<file path="src/rtl/cla_adder_pipe_if.sv">
// Operand/result bundle for cla_adder_pipe: valid/ready on the input and the output side.
// The optional subtract control (sub) exists only when CLA_SUB_EN is defined.
interface cla_adder_pipe_if #(
    parameter int WIDTH = 16
) ();
    logic             in_valid;
    logic             in_ready;
    logic [WIDTH-1:0] a;
    logic [WIDTH-1:0] b;
    logic             cin;
`ifdef CLA_SUB_EN
    logic             sub;
`endif
    logic             out_valid;
    logic             out_ready;
    logic [WIDTH-1:0] sum;
    logic             carry_out;
    logic             overflow;

`ifdef CLA_SUB_EN
    modport master (
        output in_valid, a, b, cin, sub, out_ready,
        input  in_ready, out_valid, sum, carry_out, overflow
    );
    modport slave (
        input  in_valid, a, b, cin, sub, out_ready,
        output in_ready, out_valid, sum, carry_out, overflow
    );
`else
    modport master (
        output in_valid, a, b, cin, out_ready,
        input  in_ready, out_valid, sum, carry_out, overflow
    );
    modport slave (
        input  in_valid, a, b, cin, out_ready,
        output in_ready, out_valid, sum, carry_out, overflow
    );
`endif
endinterface

</file>
<file path="src/rtl/cla_adder_pipe.sv">
// Two-stage pipelined carry-lookahead adder, WIDTH bits in GROUP-bit lookahead groups; CLA_SUB_EN adds a-b mode.
// Latency: operands register into stage 1 on acceptance, result registers on the following edge.
// Backpressure: full throughput; in_ready falls only when both stages are full and out_ready is low.
module cla_adder_pipe #(
    parameter int WIDTH = 16,
    parameter int GROUP = 4
) (
    input  logic               clk,
    input  logic               rst_n,
    cla_adder_pipe_if.slave    bus
);
    localparam int NG = WIDTH / GROUP;

    generate
        if (GROUP < 2 || GROUP > 8) begin : g_bad_group
            $error("cla_adder_pipe: GROUP must be in 2..8");
        end
        if (WIDTH < GROUP || (WIDTH % GROUP) != 0) begin : g_bad_width
            $error("cla_adder_pipe: WIDTH must be a non-zero multiple of GROUP");
        end
    endgenerate

    // AND of v[lo..hi]; an empty range (lo > hi) yields 1.
    function automatic logic and_range(input logic [WIDTH-1:0] v, input int lo, input int hi);
        logic r;
        r = 1'b1;
        for (int i = lo; i <= hi; i++) begin
            r = r & v[i];
        end
        return r;
    endfunction

    logic             s1_valid;
    logic [WIDTH-1:0] s1_p;
    logic [WIDTH-1:0] s1_g;
    logic [NG-1:0]    s1_gp;
    logic [NG-1:0]    s1_gg;
    logic             s1_cin;

    logic             s2_load;
    logic             in_xfer;

    logic [WIDTH-1:0] b_eff;
    logic             cin_eff;
    logic [WIDTH-1:0] p_in;
    logic [WIDTH-1:0] g_in;
    logic [NG-1:0]    gp_in;
    logic [NG-1:0]    gg_in;

    logic [NG:0]      gc;
    logic [WIDTH-1:0] c;
    logic [WIDTH-1:0] sum_nxt;
    logic             co_nxt;
    logic             ov_nxt;

    assign s2_load     = s1_valid && (!bus.out_valid || bus.out_ready);
    assign bus.in_ready = rst_n && (!s1_valid || s2_load);
    assign in_xfer     = bus.in_valid && bus.in_ready;

`ifdef CLA_SUB_EN
    assign b_eff   = bus.sub ? ~bus.b : bus.b;
    assign cin_eff = bus.sub | bus.cin;
`else
    assign b_eff   = bus.b;
    assign cin_eff = bus.cin;
`endif

    assign p_in = bus.a ^ b_eff;
    assign g_in = bus.a & b_eff;

    always_comb begin
        gp_in = '0;
        gg_in = '0;
        for (int k = 0; k < NG; k++) begin
            gp_in[k] = and_range(p_in, k*GROUP, k*GROUP + GROUP - 1);
            for (int j = 0; j < GROUP; j++) begin
                gg_in[k] = gg_in[k] |
                           (g_in[k*GROUP + j] & and_range(p_in, k*GROUP + j + 1, k*GROUP + GROUP - 1));
            end
        end
    end

    // Group carries are flat sum-of-products over GP/GG and cin, so no group waits on its neighbour.
    always_comb begin
        gc    = '0;
        c     = '0;
        gc[0] = s1_cin;
        for (int k = 0; k < NG; k++) begin
            gc[k+1] = s1_cin & and_range(WIDTH'(s1_gp), 0, k);
            for (int j = 0; j <= k; j++) begin
                gc[k+1] = gc[k+1] | (s1_gg[j] & and_range(WIDTH'(s1_gp), j + 1, k));
            end
        end
        for (int k = 0; k < NG; k++) begin
            for (int i = 0; i < GROUP; i++) begin
                c[k*GROUP + i] = gc[k] & and_range(s1_p, k*GROUP, k*GROUP + i - 1);
                for (int j = 0; j < i; j++) begin
                    c[k*GROUP + i] = c[k*GROUP + i] |
                                     (s1_g[k*GROUP + j] & and_range(s1_p, k*GROUP + j + 1, k*GROUP + i - 1));
                end
            end
        end
    end

    assign sum_nxt = s1_p ^ c;
    assign co_nxt  = gc[NG];
    assign ov_nxt  = c[WIDTH-1] ^ co_nxt;

    always_ff @(posedge clk) begin
        if (!rst_n) begin
            s1_valid      <= 1'b0;
            s1_p          <= '0;
            s1_g          <= '0;
            s1_gp         <= '0;
            s1_gg         <= '0;
            s1_cin        <= 1'b0;
            bus.out_valid <= 1'b0;
            bus.sum       <= '0;
            bus.carry_out <= 1'b0;
            bus.overflow  <= 1'b0;
        end else begin
            if (in_xfer) begin
                s1_valid <= 1'b1;
                s1_p     <= p_in;
                s1_g     <= g_in;
                s1_gp    <= gp_in;
                s1_gg    <= gg_in;
                s1_cin   <= cin_eff;
            end else if (s2_load) begin
                s1_valid <= 1'b0;
            end

            if (s2_load) begin
                bus.out_valid <= 1'b1;
                bus.sum       <= sum_nxt;
                bus.carry_out <= co_nxt;
                bus.overflow  <= ov_nxt;
            end else if (bus.out_ready) begin
                bus.out_valid <= 1'b0;
            end
        end
    end
endmodule

</file>
<file path="src/flat_wrapper.sv">
// flat-port wrapper written by rule: the top's interface ports become plain ports
module cla_adder_pipe_flat 
#(
    parameter int WIDTH = 16,
    parameter int GROUP = 4
)
  (clk, rst_n, bus_in_valid, bus_a, bus_b, bus_cin, bus_out_ready, bus_in_ready, bus_out_valid, bus_sum, bus_carry_out, bus_overflow);
  cla_adder_pipe_if #(.WIDTH(WIDTH)) bus_i ();
  input  logic clk;
  input  logic rst_n;
  input wire logic [$bits(bus_i.in_valid)-1:0] bus_in_valid;
  input wire logic [$bits(bus_i.a)-1:0] bus_a;
  input wire logic [$bits(bus_i.b)-1:0] bus_b;
  input wire logic [$bits(bus_i.cin)-1:0] bus_cin;
  input wire logic [$bits(bus_i.out_ready)-1:0] bus_out_ready;
  output wire logic [$bits(bus_i.in_ready)-1:0] bus_in_ready;
  output wire logic [$bits(bus_i.out_valid)-1:0] bus_out_valid;
  output wire logic [$bits(bus_i.sum)-1:0] bus_sum;
  output wire logic [$bits(bus_i.carry_out)-1:0] bus_carry_out;
  output wire logic [$bits(bus_i.overflow)-1:0] bus_overflow;
  assign bus_i.in_valid = bus_in_valid;
  assign bus_i.a = bus_a;
  assign bus_i.b = bus_b;
  assign bus_i.cin = bus_cin;
  assign bus_i.out_ready = bus_out_ready;
  assign bus_in_ready = bus_i.in_ready;
  assign bus_out_valid = bus_i.out_valid;
  assign bus_sum = bus_i.sum;
  assign bus_carry_out = bus_i.carry_out;
  assign bus_overflow = bus_i.overflow;
  cla_adder_pipe #(.WIDTH(WIDTH), .GROUP(GROUP)) u_core (.clk(clk), .rst_n(rst_n), .bus(bus_i));
endmodule
</file>
<file path="config.mk">
export PLATFORM = ihp-sg13g2
export DESIGN_NAME = cla_adder_pipe_flat
export DESIGN_NICKNAME = d
export VERILOG_FILES = /design/src/rtl/cla_adder_pipe_if.sv /design/src/rtl/cla_adder_pipe.sv /design/src/flat_wrapper.sv
export SDC_FILE = /design/constraint.sdc
export NUM_CORES = 1
export LEC_CHECK = 0
export BUFFER_PORTS_ARGS = -buffer_cell sg13g2_buf_2
export CORE_MARGIN = 17
export CORE_UTILIZATION = 40
export DETAILED_ROUTE_END_ITERATION = 10
export HOLD_SLACK_MARGIN = 0.08
export PLACE_DENSITY_LB_ADDON = 0.1
export REMOVE_ABC_BUFFERS = 1
export SYNTH_ARGS = -nofsm -noshare
export SYNTH_HDL_FRONTEND = slang
export SYNTH_SLANG_ARGS = --single-unit
</file>
<file path="constraint.sdc">
create_clock -name clk -period 1.25 [get_ports clk]
set_input_delay 0.1875 -clock clk [delete_from_list [all_inputs] [get_ports clk]]
set_output_delay 0.1875 -clock clk [all_outputs]
set_load 0.01 [all_outputs]
</file>
==> results of run 1 <==
-- what timing repair did --
item	in CTS	in global routing
resized for setup	0	0
setup buffers	0	1
setup endpoints to repair	0	21
endpoints found under the hold margin	4	0
hold buffers	6	0
-- registers in the layout, indices dropped and copies added (netlist names) --
| signal | flops |
|---|---|
| u_core.bus.carry_out | 1 |
| u_core.bus.out_valid | 1 |
| u_core.bus.overflow | 1 |
| u_core.bus.sum | 16 |
| u_core.s1_cin | 1 |
| u_core.s1_g | 12 |
| u_core.s1_gg | 4 |
| u_core.s1_gp | 4 |
| u_core.s1_p | 16 |
| u_core.s1_valid | 1 |
-- critical path: stages (launching register included) --
cell	delay [ps]
dfrbpq_1	200
nand3b_1	140
and2_1	120
buf_2	90
-- per-stage QoR --
step	std cells	setup WS (ps)	total power, mW	utilization, %	hold slack [ps]
after global placement	491	-0.280	3.04	48.7	277
after CTS	521	45.0	4.59	52.5	85.5
after floorplan	400	-627	2.85	-	273
after detailed placement	491	-13.3	3.05	48.7	279
final	522	188	4.55	52.6	100
after global routing	522	92.5	4.74	52.6	83.8
-- routing by layer --
| layer | routed length [µm] | global-route usage (%) |
|---|---|---|
| Metal5 | 0 | 0 |
| Metal2 | 6020 | 17.2 |
| Metal3 | 4480 | 9.92 |
| Metal4 | 218 | 0 |
-- synth_stat cells, drive strengths merged, types with 7 or more instances --
cell    count  area, µm²
xor2        7        102
and2       10       90.7
nor2       23        167
nand3b      7       88.9
dfrbpq     57       2790
xnor2      14        203
nor3        8       72.6
a21oi      45        408
buf        20        201
nand2      51        370
inv        12       65.3
nand3      41        372
o21ai      30        272
-- how the worst max path moves through the flow --
stage,startpoint,to,slack [ps],cells after the start
floorplan,bus_out_ready,u_core.s1_g[2],-630,5
global placement,bus_out_ready,u_core.s1_g[2],-0.3,7
detailed placement,bus_out_ready,u_core.s1_g[2],-10,7
CTS,u_core.s1_valid,u_core.s1_g[2],50,6
global route,u_core.s1_gg[0],u_core.bus.overflow,90,5
finish,u_core.s1_valid,bus_in_ready,190,3
-- layout make-up --
type                    count  area share (%)
repair buffers             98            13.5
tie cells                  57            5.66
clock inverters             7           0.521
clock buffers              17            5.36
multi-input cells         274            35.8
flip-flops and latches     57            38.2
inverters                  12           0.893
-- power groups by stage --
stage | sequential (mW) | clock (mW) | combinational [mW]
after detailed placement | 2.66 | 0 | 0.396
after floorplan | 2.65 | 0 | 0.207
after global placement | 2.65 | 0 | 0.390
final | 2.63 | 1.51 | 0.408
after global routing | 2.64 | 1.64 | 0.461
after CTS | 2.63 | 1.55 | 0.408
-- cell families after synthesis --
kind of cell / after synthesis
AOI/OAI and AO/OA: 86
xor gates and xnor gates: 21
buffers and inverters: 32
DFF: 57
muxes: 5
other: 1
and+or+nand+nor: 162
-- cell usage in the layout (no fill, tap or decap), drive strengths merged --
| master | count |
|---|---|
| nor2 | 23 |
| or4 | 3 |
| a22oi | 4 |
| nand2 | 51 |
| nor3 | 8 |
| xnor2 | 14 |
| buf | 109 |
| a221oi | 1 |
| o21ai | 30 |
| nand3b | 7 |
| nand4 | 4 |
| or2 | 3 |
| tiehi | 57 |
| xor2 | 7 |
| nor2b | 2 |
| a21oi | 45 |
| dlygate4sd3 | 6 |
| nand3 | 41 |
| nand2b | 4 |
| inv | 19 |
| mux2 | 5 |
| or3 | 4 |
| dfrbpq | 57 |
| and2 | 10 |
| and3 | 2 |
| a21o | 6 |
==> results.toml, run 1 <==
[run_status]
outcome = "complete, but fails checks"
violations = "fanout limit"

[pwr]
clkPwrFrac_pct = 33.2
powerDensity_nw_per_um2 = 623
power.leakage_nw = 442
vdd_drop_max_v = 0.00790
p_comb_share_pct = 9.0
p_seq_share_pct = 57.8
p_switching_mw = 0.799
swShare_pct = 17.6
intPower_mw = 3.75

[synth]
ys_ff_latch = 57
synth_comb_area_leader = "simple AND/OR/NAND/NOR gates"
yosysSeqAreaShare_pct = 49.1
yosysWarnings = 1
synthFlopType = "dfrbpq_1"
synth_area_per_cell_um2 = 15.6
synth_cell_types = 30
synth_xor_area_share_pct = 5.36
synth_compound_area_share_pct = 14.4
mappedNetlistArea_um2 = 5690
yosys-mux-area-fraction_pct = 1.60
synthSimpleGateAreaFrac_pct = 24.8
syn_inst = 364

[floorplan]
tap_cells = 0
ioPinCount = 57
die_w_um = 153
die-area_um2 = 23500
num_rows = 31
die_h_um = 153
initial_core_util_pct = 40.9
coreArea_um2 = 13900

[setup_path]
r2r_slack_ps = 200
critPathLaunchType = "flop"
cp.arrival_ps = 870
crit_path_max_fanout = 4
endpoint_kind = "output port"
reg2regPathDepth = 5
critical_path_required_ps = 1060
path_class = "reg2out"
reg2reg_to = "u_core.bus.overflow"
rr_startpoint = "u_core.s1_gg[0]"

[route]
drtPass1Iterations = 4
drc = 0
drt_iter0_drc = 132
avgViaCountPerCell = 5.26
via_count = 2746
wire_per_inst_um = 20.5
finalWirelength_um = 10700
ant_nets = 0

[final_layout]
layout.nets = 554
fillers = 841
final-seq-area_um2 = 2790
multi_input_area_um2 = 2620
syn_to_final_growth_pct = 28.6
layout-drive-gt1-share_pct = 17.0
num_antenna_cells = 0
design_area_um2 = 7310

[sta]
max_freq_mhz = 942
post-route-period-util_pct = 84.9
slew_headroom_pct = 91.6
hold_viol_final = 0
worst_pin_slew_ps = 212
tns_ps = 0
setup_viol = 0
fin_worst_skew_ps = 2.99
fin_crit_ps = 1060
drv_fanout = 1
final_max_slew_viol_count = 0
rsz0062_at_grt = "false"

[run]
max_cap_viol_count = 0

[clock_tree]
cts_sinks = 57
clock_latency_ps = 330
clock_path_buffers = 2
numCtsBuffers = 17
clk_pin_slew_ps = 30
cts_root_buf = "buf_4"
cts_tree = "done"
htreeDepth = 4

[min_path]
hp-class = "in2reg"
hold_path_depth = 3
min_to = "u_core.bus.out_valid"
holdCritStartpoint = "bus_out_ready"

[global_routing]
grt.overflow.total = 0
grtUsageTotal_pct = 6.57
antenna_found_initial = 0
grt_pass1_wl_um = 17500
grt_max_degree = 17
grt_pass1_vias = 2950

[placement]
hpwl_um = 8600
post_dp_cell_area_um2 = 6770
portBuffers = 56
routabilityCongestion = 0.507
No activity file was read; power rests on OpenSTA's default activity.
==> run 2, diff against run 1 <==
==> constraint.sdc (replaced) <==
create_clock -name clk -period 1 [get_ports clk]
set_input_delay 0.15 -clock clk [delete_from_list [all_inputs] [get_ports clk]]
set_output_delay 0.15 -clock clk [all_outputs]
set_load 0.01 [all_outputs]
==> results.toml, run 2 (same netlist as run 1, synthesis figures left out) <==
[clock_tree]
clock_latency_ps = 340
cts_sinks = 57
cts_tree = "done"
htreeDepth = 4
numCtsBuffers = 17
cts_root_buf = "buf_4"
clk_pin_slew_ps = 30
clock_path_buffers = 2

[route]
wire_per_inst_um = 20.7
finalWirelength_um = 12100
wl_metal2_um = 6630
drc = 0
drtPass1Iterations = 5
ant_nets = 0
wl_metal4_um = 225
drt_iter0_drc = 166
via_count = 3103
dr_wl_metal3_um = 5230
avgViaCountPerCell = 5.30

[sta]
tns_ps = -67.2
hold_viol_final = 0
hold_slack_ps = 97.9
drv_fanout = 1
worst_pin_slew_ps = 224
setup_viol = 7
slew_headroom_pct = 91.1
fin_worst_skew_ps = 3.21
post-route-period-util_pct = 102
rsz0062_at_grt = "true"
final_max_slew_viol_count = 0
fin_crit_ps = 1020
fin_ws_ps = -19.0
max_freq_mhz = 981

[final_layout]
fillers = 745
design_area_um2 = 8620
syn_to_final_growth_pct = 51.6
layout-drive-gt1-share_pct = 23.1
num_antenna_cells = 0
final_core_util_pct = 62.0
largestRegisters = "u_core.bus.sum (16), u_core.s1_p (16), u_core.s1_g (12)"
most-common-layout-cells = "63 x buf_2, 57 x tiehi, 52 x dfrbpq_1"
layout.nets = 617
final_common_cell = "buf_2"

[global_routing]
antenna_found_initial = 0
grt_pass1_wl_um = 19200
grt.overflow.total = 0
grtUsageTotal_pct = 7.21
grt_max_degree = 17
grt_pass1_vias = 3173

[floorplan]
die-area_um2 = 23500
die_h_um = 153
coreArea_um2 = 13900
num_rows = 31
initial_core_util_pct = 40.9
die_w_um = 153
tap_cells = 0
ioPinCount = 57

[setup_path]
endpoint_kind = "flop"
crit_path_max_fanout = 4
critPathLaunchType = "flop"
cp.arrival_ps = 1230
critical_path_required_ps = 1210
path_class = "reg2reg"

[pwr]
power.leakage_nw = 390
vdd_drop_max_v = 0.00610
powerDensity_nw_per_um2 = 691

[placement]
routabilityCongestion = 0.501
hpwl_um = 8720
post_dp_cell_area_um2 = 6990
portBuffers = 56
place_ws_ps = -30.3

[run_status]
outcome = "complete, but fails checks"
violations = "fanout limit, setup timing"

[run]
max_cap_viol_count = 0

[min_path]
hp-class = "in2reg"
## run 2: cell types whose count changed in the layout (fill, tap and decap cells not counted), moves of 10 or more
cell / before / now
buf_1: 22 / 39
a21oi_2: 0 / 13
buf_16: 0 / 10
a21oi_1: 45 / 32
dlygate4sd3_1: 6 / 37
## run 2: worst paths after layout
| check | depth (start not counted) | end | slack (ps) | start |
|---|---|---|---|---|
| max | 5 | u_core.bus.sum[15] | -20 | u_core.s1_cin |
| min | 4 | u_core.s1_p[4] | 100 | bus_b[4] |
| min reg2reg | 2 | u_core.bus.sum[5] | 290 | u_core.bus.sum[5] |
| max reg2reg | 5 | u_core.bus.sum[15] | -20 | u_core.s1_cin |
## run 2: area by class of cell
type                       instances  area [µm²]  area share [%]
inverter                          12        65.3           0.758
tie                               57         414            4.80
sequential                        57        2800            32.5
timing repair buffer             161        2170            25.2
multi-input combinational        274        2740            31.8
clock inverter                     7        38.1           0.442
clock buffer                      17         392            4.55
## run 2: worst max-delay path: stages (launching register included)
cell and delay, ps:
dfrbpq_2 190, a21o_2 160, a221oi_1 240, or3_2 170, and3_1 110, nor3_1 30
## run 2: layer usage
metal   GRT usage, %  part of all wire (%)  vias to the layer above
Metal1             -                     -                     1686
Metal2          18.5                    55                     1369
Metal3          11.2                    43                       48
Metal4             0                   1.9                        0
Metal5             0                     0                        -
## run 2: timing repair
action,in CTS,in global routing
hold buffers,39,0
pin swaps,3,25
gates resized for setup,5,52
setup endpoints to repair,4,45
endpoints found under the hold margin,26,0
setup buffers,2,19
## run 2: through the flow
stage | power (mW) | cells
floorplan | 3.57 | 400
detailed placement | 3.85 | 505
global route | 6.22 | 585
CTS | 5.90 | 570
finish | 5.96 | 585
global placement | 3.85 | 505
## run 2: power breakdown
group          total, mW  internal, mW  switching (mW)
Clock               1.92          1.23           0.697
Sequential          3.29          3.24          0.0565
Combinational      0.744         0.417           0.327
==> run 3, diff against run 2 <==
--- a/config.mk
+++ b/config.mk
@@ -5,7 +5,7 @@
 export SDC_FILE = /design/constraint.sdc
 export NUM_CORES = 1
 export LEC_CHECK = 0
-export BUFFER_PORTS_ARGS = -buffer_cell sg13g2_buf_2
+export BUFFER_PORTS_ARGS = -buffer_cell sg13g2_buf_1
 export CORE_MARGIN = 17
 export CORE_UTILIZATION = 40
 export DETAILED_ROUTE_END_ITERATION = 10
@@ -15,3 +15,4 @@
 export SYNTH_ARGS = -nofsm -noshare
 export SYNTH_HDL_FRONTEND = slang
 export SYNTH_SLANG_ARGS = --single-unit
+export TNS_END_PERCENT = 100
==> constraint.sdc (replaced) <==
create_clock -name clk -period 0.9 [get_ports clk]
set_input_delay 0.135 -clock clk [delete_from_list [all_inputs] [get_ports clk]]
set_output_delay 0.135 -clock clk [all_outputs]
set_load 0.01 [all_outputs]
==> results.toml, run 3 (same netlist as run 1, synthesis figures left out) <==
[route]
wl_metal4_um = 140
drtPass1Iterations = 4
drt_iter0_drc = 129
drc = 0
ant_nets = 0
avgViaCountPerCell = 5.11
dr_wl_metal3_um = 5160
maxUsedRoutingLayer = "Metal4"
wl_metal2_um = 7090
finalWirelength_um = 12400
wire_per_inst_um = 20.2
via_count = 3135

[sta]
drv_fanout = 1
fin_ws_ps = -139
worst_pin_slew_ps = 234
slew_headroom_pct = 90.7
max_freq_mhz = 963
rsz0062_at_grt = "true"
final_max_slew_viol_count = 0
setup_viol = 52
post-route-period-util_pct = 115
hold_viol_final = 0
fin_worst_skew_ps = 4.26
fin_crit_ps = 1040

[min_path]
holdCritStartpoint = "bus_b[5]"
hp-class = "in2reg"

[clock_tree]
clock_latency_ps = 330
clock_path_buffers = 2
cts_sinks = 57
cts_root_buf = "buf_4"
numCtsBuffers = 17
clk_pin_slew_ps = 30
htreeDepth = 4
cts_tree = "done"

[run_status]
violations = "fanout limit, setup timing"
outcome = "complete, but fails checks"

[setup_path]
path_class = "reg2out"
cp.arrival_ps = 900
rr_startpoint = "u_core.bus.out_valid"
crit_chain = "nand3b_1 -> and2_1 -> buf_1 -> buf_2"
slowest_stage = "dfrbpq_2"
slowest_delay_ps = 190
critPathLaunch = "u_core.bus.out_valid"
critical_path_required_ps = 760
crit_path_max_fanout = 3
path_buf_inv = 2
critPathLaunchType = "flop"
endpoint_kind = "output port"
cpLargestDelayFamily = "simple AND/OR/NAND/NOR gates"

[final_layout]
layout-drive-gt1-share_pct = 17.3
num_antenna_cells = 0
largestRegisters = "u_core.bus.sum (16), u_core.s1_p (16), u_core.s1_g (12)"
layout.nets = 646
most-common-layout-cells = "133 x buf_1, 57 x tiehi, 52 x dfrbpq_1"
fillers = 709
final-seq-area_um2 = 2800
final_common_cell = "buf_1"
syn_to_final_growth_pct = 54.9
design_area_um2 = 8810
multi_input_area_um2 = 2830

[global_routing]
antenna_found_initial = 0
grt.overflow.total = 0
grtUsageTotal_pct = 7.32
grt_pass1_wl_um = 19500
grt_pass1_vias = 3223
grt_max_degree = 17

[run]
max_cap_viol_count = 0

[pwr]
p_seq_share_pct = 54.9
p_switching_mw = 1.25
clkPwrFrac_pct = 32.4
swShare_pct = 18.7
powerDensity_nw_per_um2 = 756
fin_total_pwr_mw = 6.66
power.leakage_nw = 383
vdd_drop_max_v = 0.0147
intPower_mw = 5.41
p_comb_share_pct = 12.7

[floorplan]
tap_cells = 0
num_rows = 31
die_w_um = 153
coreArea_um2 = 13900
die-area_um2 = 23500
die_h_um = 153
ioPinCount = 57
initial_core_util_pct = 40.9

[placement]
hpwl_um = 9110
portBuffers = 56
post_dp_cell_area_um2 = 7140
routabilityCongestion = 0.506
## run 3: path summary, 6_finish.rpt
| check | end | slack (ps) | cells after the start |
|---|---|---|---|
| setup / recovery | bus_in_ready | -140 | 4 |
| hold reg to reg | u_core.bus.sum[1] | 290 | 2 |
| hold / removal | u_core.s1_p[5] | 90 | 3 |
| setup reg to reg | u_core.s1_g[13] | -130 | 9 |
## run 3: metrics by stage
step | hold WS (ps) | setup slack, ps | std cells | util (%) | setup TNS, ps
CTS | 80.5 | -143 | 607 | 61.0 | -2230
global placement | 277 | -113 | 550 | 51.4 | -3700
floorplan | 222 | -972 | 400 | - | -31970
detailed placement | 280 | -137 | 550 | 51.4 | -4030
global route | 82.3 | -230 | 614 | 63.4 | -7510
finish | 94.3 | -139 | 614 | 63.4 | -4100
## run 3: timing repair
action | in CTS | in global routing
setup buffers | 15 | 6
resized for setup | 67 | 27
hold endpoints to repair | 14 | 1
pin swaps | 38 | 22
hold buffers | 18 | 1
setup endpoints to repair | 54 | 56
## run 3: power groups by stage
stage / clock, mW / combinational (mW) / sequential, mW
after floorplan: 0 / 0.287 / 3.68
after global placement: 0 / 0.592 / 3.68
after detailed placement: 0 / 0.601 / 3.68
after CTS: 2.18 / 0.777 / 3.66
after global routing: 2.33 / 0.928 / 3.67
final: 2.16 / 0.846 / 3.66
## run 3: per-layer routing
metal	vias to the layer above	global-route usage (%)
Metal1	1744	-
Metal2	1354	19.3
Metal3	37	11.0
Metal4	0	0
Metal5	-	0
## run 3: worst min-delay path, delay by kind of cell
kind | cells | cell delay, ps
AO/OA/AOI/OAI | 1 | 80
XOR/XNOR | 1 | 100
buffers and inverters | 1 | 60
## run 3: cell type report
type	count	area share (%)
clock inverter	7	0.433
inverter	12	0.742
timing repair buffer	190	25.8
tie	57	4.70
clock buffer	17	4.45
multi-input combinational	274	32.1
sequential	57	31.8
